===== src/rtl/an_rx_tone_uart_if.sv =====
// rtl/an_rx_tone_uart_if.sv - level-window input and decoded-byte output bundle for the tone UART receiver
interface an_rx_tone_uart_if;
  logic [11:0] LVs_i;
  logic        DONE_i;
  logic        TONE_o;
  logic [7:0]  DATs_o;
  logic        VALID_o;
  logic        FERR_o;
  logic        BUSY_o;

  // Upstream side: the level detector feeding windows and whoever consumes bytes
  modport master (
    output LVs_i, DONE_i,
    input  TONE_o, DATs_o, VALID_o, FERR_o, BUSY_o
  );

  // Receiver side
  modport slave (
    input  LVs_i, DONE_i,
    output TONE_o, DATs_o, VALID_o, FERR_o, BUSY_o
  );
endinterface


===== src/rtl/an_rx_tone_uart.sv =====
// rtl/an_rx_tone_uart.sv - hysteresis tone detector with debounce feeding a window-counted UART frame decoder
module an_rx_tone_uart #(
  parameter logic [11:0] C_TH_ON  = 12'd800,
  parameter logic [11:0] C_TH_OFF = 12'd400,
  parameter int unsigned C_DEB    = 2,
  parameter int unsigned C_SPB    = 4
) (
  input logic               CK_i,
  input logic               SRST_i,
  an_rx_tone_uart_if.slave  bus
);

  localparam logic [3:0] C_DEB_W  = 4'(C_DEB);
  localparam logic [7:0] C_SPB_W  = 8'(C_SPB);
  localparam logic [7:0] C_HALF_W = 8'(C_SPB / 2);

  typedef enum logic [2:0] {
    S_IDLE     = 3'd0,
    S_START    = 3'd1,
    S_DATA     = 3'd2,
    S_STOP     = 3'd3,
    S_WAIT_OFF = 3'd4
  } state_t;

  // Tone detector state
  logic       tone_q;
  logic [3:0] deb_q;
  logic [3:0] deb_inc;
  logic       qual;

  // Frame decoder state
  state_t     state_q, state_d;
  logic [7:0] cnt_q, cnt_d, cnt_inc;
  logic [2:0] idx_q, idx_d;
  logic [7:0] shreg_q, shreg_d;
  logic [7:0] dat_q, dat_d;
  logic       valid_q, valid_d;
  logic       ferr_q, ferr_d;
  logic       busy;

  // Hysteresis qualification: the threshold that matters depends on the current tone state
  always_comb begin
    qual    = tone_q ? (bus.LVs_i < C_TH_OFF) : (bus.LVs_i >= C_TH_ON);
    deb_inc = (deb_q == 4'hF) ? deb_q : deb_q + 4'd1;
    cnt_inc = (cnt_q == 8'hFF) ? cnt_q : cnt_q + 8'd1;
  end

  // Debounce: toggle the tone only after C_DEB consecutive qualifying windows
  always_ff @(posedge CK_i) begin
    if (SRST_i) begin
      tone_q <= 1'b0;
      deb_q  <= 4'd0;
    end else if (bus.DONE_i) begin
      if (qual) begin
        if (deb_inc >= C_DEB_W) begin
          tone_q <= ~tone_q;
          deb_q  <= 4'd0;
        end else begin
          deb_q <= deb_inc;
        end
      end else begin
        deb_q <= 4'd0;
      end
    end
  end

  // Frame decoder state register; strobes fall back to zero on every non-decision cycle
  always_ff @(posedge CK_i) begin
    if (SRST_i) begin
      state_q <= S_IDLE;
      cnt_q   <= 8'd0;
      idx_q   <= 3'd0;
      shreg_q <= 8'h00;
      dat_q   <= 8'h00;
      valid_q <= 1'b0;
      ferr_q  <= 1'b0;
    end else begin
      state_q <= state_d;
      cnt_q   <= cnt_d;
      idx_q   <= idx_d;
      shreg_q <= shreg_d;
      dat_q   <= dat_d;
      valid_q <= valid_d;
      ferr_q  <= ferr_d;
    end
  end

  // Next-state logic; decisions use tone_q as registered before this window, one window late
  always_comb begin
    state_d = state_q;
    cnt_d   = cnt_q;
    idx_d   = idx_q;
    shreg_d = shreg_q;
    dat_d   = dat_q;
    valid_d = 1'b0;
    ferr_d  = 1'b0;
    if (bus.DONE_i) begin
      case (state_q)
        S_IDLE: begin
          if (tone_q) begin
            state_d = S_START;
            cnt_d   = 8'd1;
          end
        end
        S_START: begin
          cnt_d = cnt_inc;
          // Mid-start-bit check rejects short tone bursts silently
          if (cnt_inc >= C_HALF_W) begin
            cnt_d = 8'd0;
            if (tone_q) begin
              state_d = S_DATA;
              idx_d   = 3'd0;
            end else begin
              state_d = S_IDLE;
            end
          end
        end
        S_DATA: begin
          cnt_d = cnt_inc;
          if (cnt_inc >= C_SPB_W) begin
            cnt_d          = 8'd0;
            shreg_d[idx_q] = tone_q;
            if (idx_q == 3'd7) begin
              state_d = S_STOP;
            end else begin
              idx_d = idx_q + 3'd1;
            end
          end
        end
        S_STOP: begin
          cnt_d = cnt_inc;
          if (cnt_inc >= C_SPB_W) begin
            cnt_d = 8'd0;
            if (!tone_q) begin
              dat_d   = shreg_q;
              valid_d = 1'b1;
              state_d = S_IDLE;
            end else begin
              ferr_d  = 1'b1;
              state_d = S_WAIT_OFF;
            end
          end
        end
        S_WAIT_OFF: begin
          // A stuck-on tone must drop before a new frame can start
          if (!tone_q) begin
            state_d = S_IDLE;
          end
        end
        default: begin
          state_d = S_IDLE;
          cnt_d   = 8'd0;
        end
      endcase
    end
  end

  // Output decode
  always_comb begin
    busy = (state_q != S_IDLE);
  end

  assign bus.TONE_o  = tone_q;
  assign bus.DATs_o  = dat_q;
  assign bus.VALID_o = valid_q;
  assign bus.FERR_o  = ferr_q;
  assign bus.BUSY_o  = busy;

endmodule


===== src/flat_wrapper.sv =====
// flat-port wrapper written by rule: the top's interface ports become plain ports
module an_rx_tone_uart_flat 
#(
  parameter logic [11:0] C_TH_ON  = 12'd800,
  parameter logic [11:0] C_TH_OFF = 12'd400,
  parameter int unsigned C_DEB    = 2,
  parameter int unsigned C_SPB    = 4
)
  (CK_i, SRST_i, bus_LVs_i, bus_DONE_i, bus_TONE_o, bus_DATs_o, bus_VALID_o, bus_FERR_o, bus_BUSY_o);
  an_rx_tone_uart_if bus_i ();
  input logic CK_i;
  input logic SRST_i;
  input wire logic [$bits(bus_i.LVs_i)-1:0] bus_LVs_i;
  input wire logic [$bits(bus_i.DONE_i)-1:0] bus_DONE_i;
  output wire logic [$bits(bus_i.TONE_o)-1:0] bus_TONE_o;
  output wire logic [$bits(bus_i.DATs_o)-1:0] bus_DATs_o;
  output wire logic [$bits(bus_i.VALID_o)-1:0] bus_VALID_o;
  output wire logic [$bits(bus_i.FERR_o)-1:0] bus_FERR_o;
  output wire logic [$bits(bus_i.BUSY_o)-1:0] bus_BUSY_o;
  assign bus_i.LVs_i = bus_LVs_i;
  assign bus_i.DONE_i = bus_DONE_i;
  assign bus_TONE_o = bus_i.TONE_o;
  assign bus_DATs_o = bus_i.DATs_o;
  assign bus_VALID_o = bus_i.VALID_o;
  assign bus_FERR_o = bus_i.FERR_o;
  assign bus_BUSY_o = bus_i.BUSY_o;
  an_rx_tone_uart #(.C_TH_ON(C_TH_ON), .C_TH_OFF(C_TH_OFF), .C_DEB(C_DEB), .C_SPB(C_SPB)) u_core (.CK_i(CK_i), .SRST_i(SRST_i), .bus(bus_i));
endmodule

===== config.mk =====
export PLATFORM = asap7
export DESIGN_NAME = an_rx_tone_uart_flat
export DESIGN_NICKNAME = d
export VERILOG_FILES = /design/src/rtl/an_rx_tone_uart_if.sv /design/src/rtl/an_rx_tone_uart.sv /design/src/flat_wrapper.sv
export SDC_FILE = /design/constraint.sdc
export NUM_CORES = 1
export LEC_CHECK = 0
export BUFFER_PORTS_ARGS = -buffer_cell BUFx2_ASAP7_75t_R
export CORE_MARGIN = 1.5
export CORE_UTILIZATION = 35
export CORNER = WC
export DETAILED_ROUTE_END_ITERATION = 8
export SLEW_MARGIN = 20
export SYNTH_ARGS = -nofsm -noshare
export SYNTH_HDL_FRONTEND = slang
export SYNTH_SLANG_ARGS = --single-unit

===== constraint.sdc =====
# times in ps, capacitances in fF
create_clock -name CK_i -period 470 [get_ports CK_i]
set_input_delay 94 -clock CK_i [delete_from_list [all_inputs] [get_ports CK_i]]
set_output_delay 94 -clock CK_i [all_outputs]
set_load 3 [all_outputs]

-- After elaboration in Yosys (flattened, before gate mapping)
Index checks and enable logic that the tools add are counted.
- $add $sub $neg: 3
- magnitude comparators: 7
- equal/unequal tests: 15
- mux-type cells: 28
- bitwise gates (word level): 5
- reductions and logical operators: 12
- operators by type and width (cell ; count):
    $mux W3 ; 11
    $mux W8 ; 4
    $pmux W8 S4 ; 1
    $pmux W3 S5 ; 1
    $ge A12 B10 Y1 const B ; 1
    $lt A12 B9 Y1 const B ; 1
    $mux W4 ; 3
    $ne A2 B1 Y1 const B ; 6
    $reduce_and A3 Y1 ; 3
    $add A8 B1 Y8 const B ; 1
    $bwmux W8 ; 1
    $eq A8 B8 Y1 const B ; 1
    $ge A8 B2 Y1 const B ; 1
    $ge A8 B3 Y1 const B ; 1
    $reduce_and A7 Y1 ; 1
    $eq A3 B2 Y1 const B ; 2
    $eq A3 B3 Y1 const B ; 2
    $pmux W3 S2 ; 1
    $reduce_and A6 Y1 ; 1
    $not A1 Y1 ; 5
    $add A4 B1 Y4 const B ; 1
    $eq A4 B4 Y1 const B ; 1
    $ge A4 B2 Y1 const B ; 1
    $lt A3 B4 Y1 const B ; 1
    other kinds (14) ; 18
- register bits after elaboration: 37
- bits of input ports: 15
- output and inout port bits: 12
- logic and storage cells: 79

-- Logic depth before layout (Yosys ltp)
Gate-level depths: netlist (run 1).
- depth in word-level cells: 5
- mapped depth: 9
- gate-level depth less buffers: 5

-- Worst setup path before layout (run 1)
Ideal clock, no wire load.
- kind: register to register
- start point: register u_core.state_q[0]
- end point: register u_core.dat_q[3], in the netlist u_core.bus.DATs_o[3]
- setup time: 7.9 ps
- arrival time: 376.6 ps
- data required time: 462.1 ps
- setup slack: 85.5 ps
- cell stages (with the launch flop): 9
- buffers on the path: 3
- period minus slack after synthesis: 384.5 ps
- cell sequence: DFFHQNx1 INVx4 AND3x1 AND4x1 BUFx6f BUFx12f NAND2x1 OA211x2 BUFx6f
- cells in the longest elaborated chain, start to end: 2
- ends and longest elaborated chain (element ; line ; text):
    start, declared ; an_rx_tone_uart.sv:32 ; state_t state_q, state_d;
    start signal, assigned ; an_rx_tone_uart.sv:78 ; state_q <= state_d;
    $eq A3 B2 Y1 ; an_rx_tone_uart.sv:98 ; case (state_q)
    $reduce_and A4 Y1 (no line) ; -- ;
    end signal, assigned ; an_rx_tone_uart.sv:82 ; dat_q <= dat_d;
    end, declared ; an_rx_tone_uart.sv:36 ; logic [7:0] dat_q, dat_d;
Every way passes these cells.
A chain may end at the register's enable or synchronous reset.

-- Worst setup path after layout (run 1)
- start point: register u_core.state_q[0]
- end point: output bus_BUSY_o
- cells in the longest elaborated chain, start to end: 1
- ends and longest elaborated chain (element ; line ; text):
    $reduce_bool A3 Y1 ; an_rx_tone_uart.sv:160 ; busy = (state_q != S_IDLE);
    end, declared ; flat_wrapper.sv:19 ; output wire logic [$bits(bus_i.BUSY_o)-1:0] bus_BUSY_o;
Every way passes these cells.

==> results.cfg, run 1 <==
[clock_tree]
cts-hold-fix-buffers = 0
latest_clock_arrival_within_the_worst_skew_pair_ps = 80
cts.sink_count = 28
clock_pin_slew_reported_for_the_worst_setup_and_hold_paths_after_clock_tree_synthesis_ps = 78
post-cts-setup-buffer-count = 0
cts.root.buffer_cell = BUFx2_ASAP7_75t_R
cts_tree = built
post_cts.resized_instances = 0
cts_inserted_buffers = 3
clock_path_buffers = 2
htree_num_levels = 1

[status]
outcome = complete, no violations

[synth]
synthesis.yosys.warnings = 1
ys_async_sr_fraction_pct = 0
synth-seq-cells = 28
synthesis.area_per_instance_um2 = 0.126
synth_flop_cell = DFFHQNx1_ASAP7_75t_R
netlist_instances = 188
count_of_distinct_cell_types_in_the_synthesized_netlist = 32
seq_area_frac_synth_pct = 34.3
synth_area_um2 = 23.8
synthesis.nets = 203

[job]
cap_viol_max_count = 0

[drt]
detail-route-antenna-nets = 0
first_pass_iters = 2
vias = 1649
drc_errors = 0
routed_wire_length_per_instance_um = 1.61
route.final.wire_length_um = 415
vias_per_cell = 6.39
dr.first_iter.drc_count = 56

[die]
io_pins = 27
core_um2 = 66.5
floorplan.die_area_um2 = 126
die_width_um = 11.2
num_rows = 30
initial_utilization_pct = 35.8
fp.dieH_um = 11.2

[sta]
finalClockSkew_ps = 7.73
final_min_period_over_clock_period_pct = 93.8
setup_repair_after_global_routing_missed_its_margin = false
min_period_ps = 441
timing.setup.tns_ps = 0
timing_max_transition_violations_final = 0
fin_ws_ps = 29.3
worst_slew_margin_rel_pct = 55.1
timing_hold_violations_final = 0
setup_viol = 0
worst_slew_pin_slew_ps = 144
max_freq_mhz = 2270

[power_and_ir_drop]
p_per_area_mw_per_mm2 = 4950
switchingPower_uw = 43.6
switching_part_of_the_total_pct = 34.3
p_clk_share_pct = 18.6
cellLeakagePower_nw = 320
p_comb_share_pct = 30.2
internal_power_uw = 83.0
peakVddDrop_v = 0.00127
power.sequential.fraction_pct = 51.2
total_power_uw = 127

[global_routing]
gr_ovfl_total = 0
via_count_of_the_first_global_routing_pass = 1514
largest_net_degree_at_the_start_of_global_routing = 17
grtUsageTotal_pct = 4.15
grt_first_pass_wirelength_um = 689

[worst_setup_path]
cpMaxStageDelayCell = DFFHQNx1_ASAP7_75t_R
endpoint_kind = primary output
critical_path_required_ps = 376
critical_path.startpoint_type = register
crit_path_max_fanout = 8
rr_worst_depth = 5
crit-reg2reg-capture = u_core.idx_q[2]$_SDFFE_PP0P_
cp_cell_instances = AND2x2, NAND2x1, BUFx2
timing.critical_path.slowest_cell_delay_ps = 136
startpoint_to_endpoint_class_of_the_critical_path = reg -> out
crit-reg2reg-launch = u_core.bus.TONE_o$_SDFFE_PP0P_
register_to_register_setup_slack_ps = 70
crit_path_start = u_core.state_q[0]$_SDFFE_PP0P_
timing.critical_path.arrival_ps = 347
worstSetupEndpoint = bus_BUSY_o

[cells_and_area]
finalNetCount = 214
number_of_fillers_in_the_final_layout = 336
antenna_cells = 0
share_of_final_layout_standard_cells_stronger_than_drive_strength_1_pct = 32.8
layout-area-overhead-vs-synth_pct = 7.85

[placement]
preCtsSetupSlack_ps = 78.0
dp.final_hpwl_um = 309
routabilityCongestion = 0.502
placement.io_buffers = 22

[min_path]
worstHoldPathType = in -> reg
[routing by layer]
layer | up-vias | wire length [µm] | track usage, %
M3 | 72 | 186 | 7.62
M1 | 679 | - | -
M4 | 6 | 46 | 2.47
M5 | 0 | 8 | 1.06
M2 | 892 | 173 | 9.21
M7 | - | 0 | 0
M6 | 0 | 0 | 0
[worst min path at each step]
| stage | start | to | slack (ps) | depth (start not counted) |
|---|---|---|---|---|
| floorplan | u_core.shreg_q[0]$_SDFFE_PP0P_ | u_core.shreg_q[0]$_SDFFE_PP0P_ | 86 | 1 |
| detailed placement | u_core.shreg_q[4]$_SDFFE_PP0P_ | u_core.shreg_q[4]$_SDFFE_PP0P_ | 89 | 1 |
| global route | SRST_i | u_core.shreg_q[6]$_SDFFE_PP0P_ | 50 | 2 |
| global placement | u_core.shreg_q[2]$_SDFFE_PP0P_ | u_core.shreg_q[2]$_SDFFE_PP0P_ | 89 | 1 |
| finish | SRST_i | u_core.shreg_q[6]$_SDFFE_PP0P_ | 53 | 2 |
| CTS | SRST_i | u_core.shreg_q[6]$_SDFFE_PP0P_ | 49 | 2 |
[layout by cell type (no fill, tap or decap), types with 2 or more instances in the layout]
cell                  instances
NAND2x1_ASAP7_75t_R          11
OR3x1_ASAP7_75t_R            17
OR2x2_ASAP7_75t_R             2
OR5x1_ASAP7_75t_R             2
OA211x2_ASAP7_75t_R          15
AOI211x1_ASAP7_75t_R          7
DFFHQNx1_ASAP7_75t_R         28
AND4x1_ASAP7_75t_R           13
OAI21x1_ASAP7_75t_R           4
OA21x2_ASAP7_75t_R            5
INVx1_ASAP7_75t_R            21
AOI21x1_ASAP7_75t_R           2
OR4x1_ASAP7_75t_R             5
AND2x2_ASAP7_75t_R            4
AO21x1_ASAP7_75t_R            5
NOR2x1_ASAP7_75t_R            6
AND3x1_ASAP7_75t_R            8
BUFx2_ASAP7_75t_R            30
[synthesized netlist by cell type, drive strengths merged, types with 4 or more instances]
cell    instances  share of area (%)
AND2            4                1.5
AND3            8                2.9
AND4           13                5.6
AO21            5                1.8
AOI211          7                5.2
BUF            22                9.4
DFFHQN         28                 34
INV            24                5.1
NAND2          11                4.0
NOR2            7                2.8
OA21            5                2.1
OA211          15                7.4
OAI21           4                2.0
OR3            17                6.3
OR4             5                2.1
[cell type report]
class	count	area [µm²]	area share, %
clock buffers	3	0.219	0.853
clock inverters	1	0.0729	0.284
inverters	24	1.21	4.72
multi-input cells	114	12.2	47.5
flip-flops and latches	28	8.16	31.8
well taps	60	1.75	6.82
repair buffers	28	2.06	8.02
[power by group through the flow]
stage                     registers [mW]  logic (mW)  clock network [mW]
after floorplan                   0.0658      0.0360                   0
after global placement            0.0673      0.0382                   0
after detailed placement          0.0673      0.0381                   0
after CTS                         0.0650      0.0383              0.0242
after global routing              0.0655      0.0400              0.0256
final                             0.0650      0.0383              0.0236
[worst max-delay path, delay by kind of cell (launching register included)]
family                 cells  cell delay (ps)
DFF                        1              136
and+or+nand+nor            2               86
buffers and inverters      1               44
[stage by stage]
step / util (%) / cell area, µm² / hold slack, ps / std cells
floorplan: - / 23.8 / 86.4 / 188
global placement: 38.1 / 25.4 / 89.1 / 254
detailed placement: 38.1 / 25.4 / 89.4 / 254
CTS: 38.6 / 25.6 / 49.2 / 258
global route: 38.6 / 25.6 / 50.1 / 258
finish: 38.6 / 25.6 / 52.7 / 258
[flip-flops by register name (all words and copies together), names as in the netlist]
name / cells
u_core.bus.DATs_o: 8
u_core.deb_q: 1
u_core.bus.TONE_o: 1
u_core.idx_q: 3
u_core.bus.VALID_o: 1
u_core.shreg_q: 8
u_core.cnt_q: 2
u_core.state_q: 3
u_core.bus.FERR_o: 1
[kinds of logic after synthesis]
kind of cell | count (synthesis) | share of synthesized area, %
buffers and inverters | 46 | 14.5
xor gates and xnor gates | 1 | 0.674
and+or+nand+nor | 71 | 28.1
DFF | 28 | 34.3
AOI/OAI and AO/OA | 42 | 22.4
(Power assumes the default switching activity.)
==> inputs of run 2 (changes only) <==
--- a/config.mk
+++ b/config.mk
@@ -10,6 +10,7 @@
 export CORE_UTILIZATION = 35
 export CORNER = WC
 export DETAILED_ROUTE_END_ITERATION = 8
+export PLACE_DENSITY_LB_ADDON = 0.2
 export SLEW_MARGIN = 20
 export SYNTH_ARGS = -nofsm -noshare
 export SYNTH_HDL_FRONTEND = slang
==> results.cfg, run 2 (synthesis results as in run 1) <==
[cells_and_area]
number_of_fillers_in_the_final_layout = 331
finalNetCount = 215
layout.cells.most_common_list = BUFx2_ASAP7_75t_R (31), DFFHQNx1_ASAP7_75t_R (28), INVx1_ASAP7_75t_R (21), OR3x1_ASAP7_75t_R (17), OA211x2_ASAP7_75t_R (15)
layout-area-overhead-vs-synth_pct = 8.15
share_of_final_layout_standard_cells_stronger_than_drive_strength_1_pct = 33.2
final_common_cell = BUFx2_ASAP7_75t_R
non_filler_instance_count_after_layout = 259
antenna_cells = 0

[sta]
worst_slew_margin_rel_pct = 54.7
timing.setup.tns_ps = 0
min_period_ps = 448
timing_max_transition_violations_final = 0
final_min_period_over_clock_period_pct = 95.2
timing_hold_violations_final = 0
finalClockSkew_ps = 7.15
setup_viol = 0
worst_slew_pin_slew_ps = 145
setup_repair_after_global_routing_missed_its_margin = false
max_freq_mhz = 2230

[die]
num_rows = 30
initial_utilization_pct = 35.8
io_pins = 27
die_width_um = 11.2
floorplan.die_area_um2 = 126
core_um2 = 66.5
fp.dieH_um = 11.2

[drt]
routed_wire_length_per_instance_um = 1.64
detail-route-antenna-nets = 0
vias = 1614
dr_wl_m4_um = 29
routed-wl-m3_um = 203
first_pass_iters = 3
route.final.wire_length_um = 425
m2Wirelength_um = 182
drc_errors = 0
vias_per_cell = 6.23
dr.first_iter.drc_count = 24

[status]
outcome = complete, no violations

[global_routing]
grt_first_pass_wirelength_um = 714
largest_net_degree_at_the_start_of_global_routing = 17
via_count_of_the_first_global_routing_pass = 1531
grtUsageTotal_pct = 4.30
gr_ovfl_total = 0

[placement]
dp.final_hpwl_um = 325
routabilityCongestion = 0.497
placement.io_buffers = 22
place_inst = 255

[worst_setup_path]
crit-reg2reg-launch = u_core.state_q[2]$_SDFFE_PP0P_
register_to_register_setup_slack_ps = 56
critical_path_required_ps = 376
endpoint_kind = primary output
critical_path.startpoint_type = register
startpoint_to_endpoint_class_of_the_critical_path = reg -> out
timing.critical_path.arrival_ps = 354
crit_path_start = u_core.state_q[1]$_SDFFE_PP0P_
crit_path_max_fanout = 6

[clock_tree]
cts.sink_count = 28
latest_clock_arrival_within_the_worst_skew_pair_ps = 80
cts.root.buffer_cell = BUFx2_ASAP7_75t_R
clock_pin_slew_reported_for_the_worst_setup_and_hold_paths_after_clock_tree_synthesis_ps = 79
cts_inserted_buffers = 3
clock_path_buffers = 2
cts_tree = built
post-cts-setup-buffer-count = 0
post_cts.resized_instances = 0
htree_num_levels = 1
cts-hold-fix-buffers = 0

[min_path]
hold_path.startpoint = SRST_i
worstHoldPathType = in -> reg

[job]
cap_viol_max_count = 0

[power_and_ir_drop]
cellLeakagePower_nw = 322
p_per_area_mw_per_mm2 = 4950
peakVddDrop_v = 0.00153
run 2: critical path, cell delays in order (launching register included):
cell and delay, ps:
DFFHQNx1_ASAP7_75t_R 143, AND2x2_ASAP7_75t_R 65, NAND2x1_ASAP7_75t_R 20, BUFx2_ASAP7_75t_R 43
run 2: layer usage:
metal  vias up  global-route usage (%)  share of wire [%]
M3          56                    8.31                 48
M6           0                       0                  0
M7           -                       0                  0
M1         681                       -                  -
M5           0                   0.930                2.1
M2         862                    9.93                 43
M4          15                    1.73                6.8
run 2: power breakdown:
| group | internal, mW | switching [mW] | leakage, nW |
|---|---|---|---|
| registers | 0.0600 | 0.00521 | 70.8 |
| clock network | 0.00604 | 0.0180 | 3.89 |
| logic | 0.0171 | 0.0206 | 247 |
| total | 0.0832 | 0.0439 | 322 |
run 2: layout make-up:
| type | instances | area (µm²) | area share (%) |
|---|---|---|---|
| clock buffers | 3 | 0.219 | 0.850 |
| clock inverters | 1 | 0.0729 | 0.283 |
| inverters | 24 | 1.21 | 4.71 |
| multi-input cells | 114 | 12.2 | 47.3 |
| flip-flops and latches | 28 | 8.16 | 31.7 |
| well taps | 60 | 1.75 | 6.80 |
| repair buffers | 29 | 2.13 | 8.28 |
run 2: per-stage QoR:
| stage | total power [mW] | hold slack, ps | instance area (µm²) | worst slack [ps] | utilization (%) |
|---|---|---|---|---|---|
| after floorplan | 0.102 | 86.4 | 23.8 | 85.5 | - |
| after global placement | 0.106 | 89.1 | 25.4 | 71.2 | 38.2 |
| after detailed placement | 0.105 | 88.9 | 25.4 | 70.7 | 38.2 |
| after CTS | 0.128 | 52.7 | 25.7 | 22.4 | 38.7 |
| after global routing | 0.132 | 52.8 | 25.7 | 11.7 | 38.7 |
| final | 0.127 | 51.6 | 25.7 | 22.4 | 38.7 |
run 2: path summary, 6_finish.rpt:
check             cells after the start                                 to
setup / recovery                      3                         bus_BUSY_o
hold / removal                        2     u_core.shreg_q[6]$_SDFFE_PP0P_
setup reg to reg                      5  u_core.bus.DATs_o[7]$_SDFFE_PP0P_
hold reg to reg                       1     u_core.shreg_q[2]$_SDFFE_PP0P_
==> inputs of run 3 (changes only) <==
==> constraint.sdc (replaced) <==
# times in ps, capacitances in fF
create_clock -name CK_i -period 470 [get_ports CK_i]
set_input_delay 23.5 -clock CK_i [delete_from_list [all_inputs] [get_ports CK_i]]
set_output_delay 23.5 -clock CK_i [all_outputs]
set_load 3 [all_outputs]
==> results.cfg, run 3 (synthesis results as in run 1) <==
[worst_setup_path]
critical_path.startpoint_type = register
register_to_register_setup_slack_ps = 52
crit_path_max_fanout = 15
critical_path_required_ps = 531
endpoint_kind = register
startpoint_to_endpoint_class_of_the_critical_path = reg -> reg
timing.critical_path.arrival_ps = 478

[clock_tree]
post-cts-setup-buffer-count = 0
htree_num_levels = 1
clock_pin_slew_reported_for_the_worst_setup_and_hold_paths_after_clock_tree_synthesis_ps = 75
clock_path_buffers = 2
cts.root.buffer_cell = BUFx2_ASAP7_75t_R
cts_inserted_buffers = 3
cts.sink_count = 28
latest_clock_arrival_within_the_worst_skew_pair_ps = 79
cts_tree = built

[sta]
final_min_period_over_clock_period_pct = 88.9
min_period_ps = 418
worst_slew_margin_rel_pct = 44.5
max_freq_mhz = 2390
timing.setup.tns_ps = 0
timing_hold_violations_final = 0
setup_repair_after_global_routing_missed_its_margin = false
worst_slew_pin_slew_ps = 178
timing_max_transition_violations_final = 0
finalClockSkew_ps = 6.75
setup_viol = 0

[status]
outcome = complete, no violations

[cells_and_area]
final_common_cell = BUFx2_ASAP7_75t_R
finalNetCount = 214
non_filler_instance_count_after_layout = 258
layout.cells.most_common_list = BUFx2_ASAP7_75t_R (31), DFFHQNx1_ASAP7_75t_R (28), INVx1_ASAP7_75t_R (21), OR3x1_ASAP7_75t_R (17), OA211x2_ASAP7_75t_R (15)
layout-area-overhead-vs-synth_pct = 7.79
antenna_cells = 0
share_of_final_layout_standard_cells_stronger_than_drive_strength_1_pct = 32.8

[placement]
routabilityCongestion = 0.491
dp.final_hpwl_um = 316
place_inst = 253
placement.io_buffers = 22

[die]
initial_utilization_pct = 35.8
die_width_um = 11.2
core_um2 = 66.5
fp.dieH_um = 11.2
io_pins = 27
num_rows = 30
floorplan.die_area_um2 = 126

[job]
cap_viol_max_count = 0

[drt]
route.final.wire_length_um = 426
routed_wire_length_per_instance_um = 1.65
detail-route-antenna-nets = 0
vias = 1654
vias_per_cell = 6.41
dr.first_iter.drc_count = 77
first_pass_iters = 3
drc_errors = 0

[global_routing]
largest_net_degree_at_the_start_of_global_routing = 20
grt_first_pass_wirelength_um = 713
grtUsageTotal_pct = 4.32
gr_ovfl_total = 0
via_count_of_the_first_global_routing_pass = 1601

[power_and_ir_drop]
p_per_area_mw_per_mm2 = 4930
switchingPower_uw = 43.2
total_power_uw = 126
switching_part_of_the_total_pct = 34.2
cellLeakagePower_nw = 319
power.sequential.fraction_pct = 52.0
p_comb_share_pct = 29.4
peakVddDrop_v = 0.00119
internal_power_uw = 82.8
p_clk_share_pct = 18.6

[min_path]
worstHoldPathType = in -> reg
run 3: layout make-up:
class | count | area (µm²)
fillers | 338 | 40.9
multi-input cells | 114 | 12.2
flip-flops and latches | 28 | 8.16
repair buffers | 28 | 2.04
well taps | 60 | 1.75
inverters | 24 | 1.21
clock buffers | 3 | 0.219
clock inverters | 1 | 0.0729
run 3: worst paths after layout:
path	from	endpoint	cells past startpoint
max	u_core.state_q[1]$_SDFFE_PP0P_	u_core.bus.DATs_o[5]$_SDFFE_PP0P_	5
min	SRST_i	u_core.shreg_q[6]$_SDFFE_PP0P_	3
max reg2reg	u_core.state_q[1]$_SDFFE_PP0P_	u_core.bus.DATs_o[5]$_SDFFE_PP0P_	5
min reg2reg	u_core.shreg_q[0]$_SDFFE_PP0P_	u_core.shreg_q[0]$_SDFFE_PP0P_	1
run 3: power groups by stage:
stage	registers, mW	logic (mW)	clock network (mW)
after floorplan	0.0658	0.0360	0
after global placement	0.0682	0.0370	0
after detailed placement	0.0681	0.0370	0
after CTS	0.0658	0.0371	0.0239
after global routing	0.0663	0.0390	0.0253
final	0.0658	0.0372	0.0234
run 3: what timing repair did:
item,in CTS,in global routing
resized for setup,0,0
hold buffers,1,0
endpoints found under the setup margin,0,0
hold endpoints to repair,1,0
run 3: per-layer routing:
layer  up-vias  routed length [µm]  GRT usage [%]
M1         679                   -              -
M2         901                 184           9.50
M3          59                 194           8.21
M4          15                  29           1.86
M5           0                  18           1.56
M6           0                   0              0
M7           -                   0              0
run 3: through the flow:
| step | utilization (%) | cell area [µm²] | hold slack (ps) | setup WS, ps |
|---|---|---|---|---|
| final | 38.6 | 25.6 | 6.45 | 52.1 |
| after global routing | 38.6 | 25.6 | 5.63 | 36.1 |
| after CTS | 38.6 | 25.6 | 3.45 | 51.7 |
| after detailed placement | 38.0 | 25.3 | 89.4 | 63.2 |
| after global placement | 38.0 | 25.3 | 89.4 | 63.5 |
| after floorplan | - | 23.8 | 34.3 | 85.5 |
run 3: worst max-delay path, cell delays in order, from the launching register on:
cell and delay, ps:
DFFHQNx1_ASAP7_75t_R 154, INVx8_ASAP7_75t_R 27, AND3x1_ASAP7_75t_R 47, AND4x1_ASAP7_75t_R 48, BUFx2_ASAP7_75t_R 63, OA211x2_ASAP7_75t_R 56
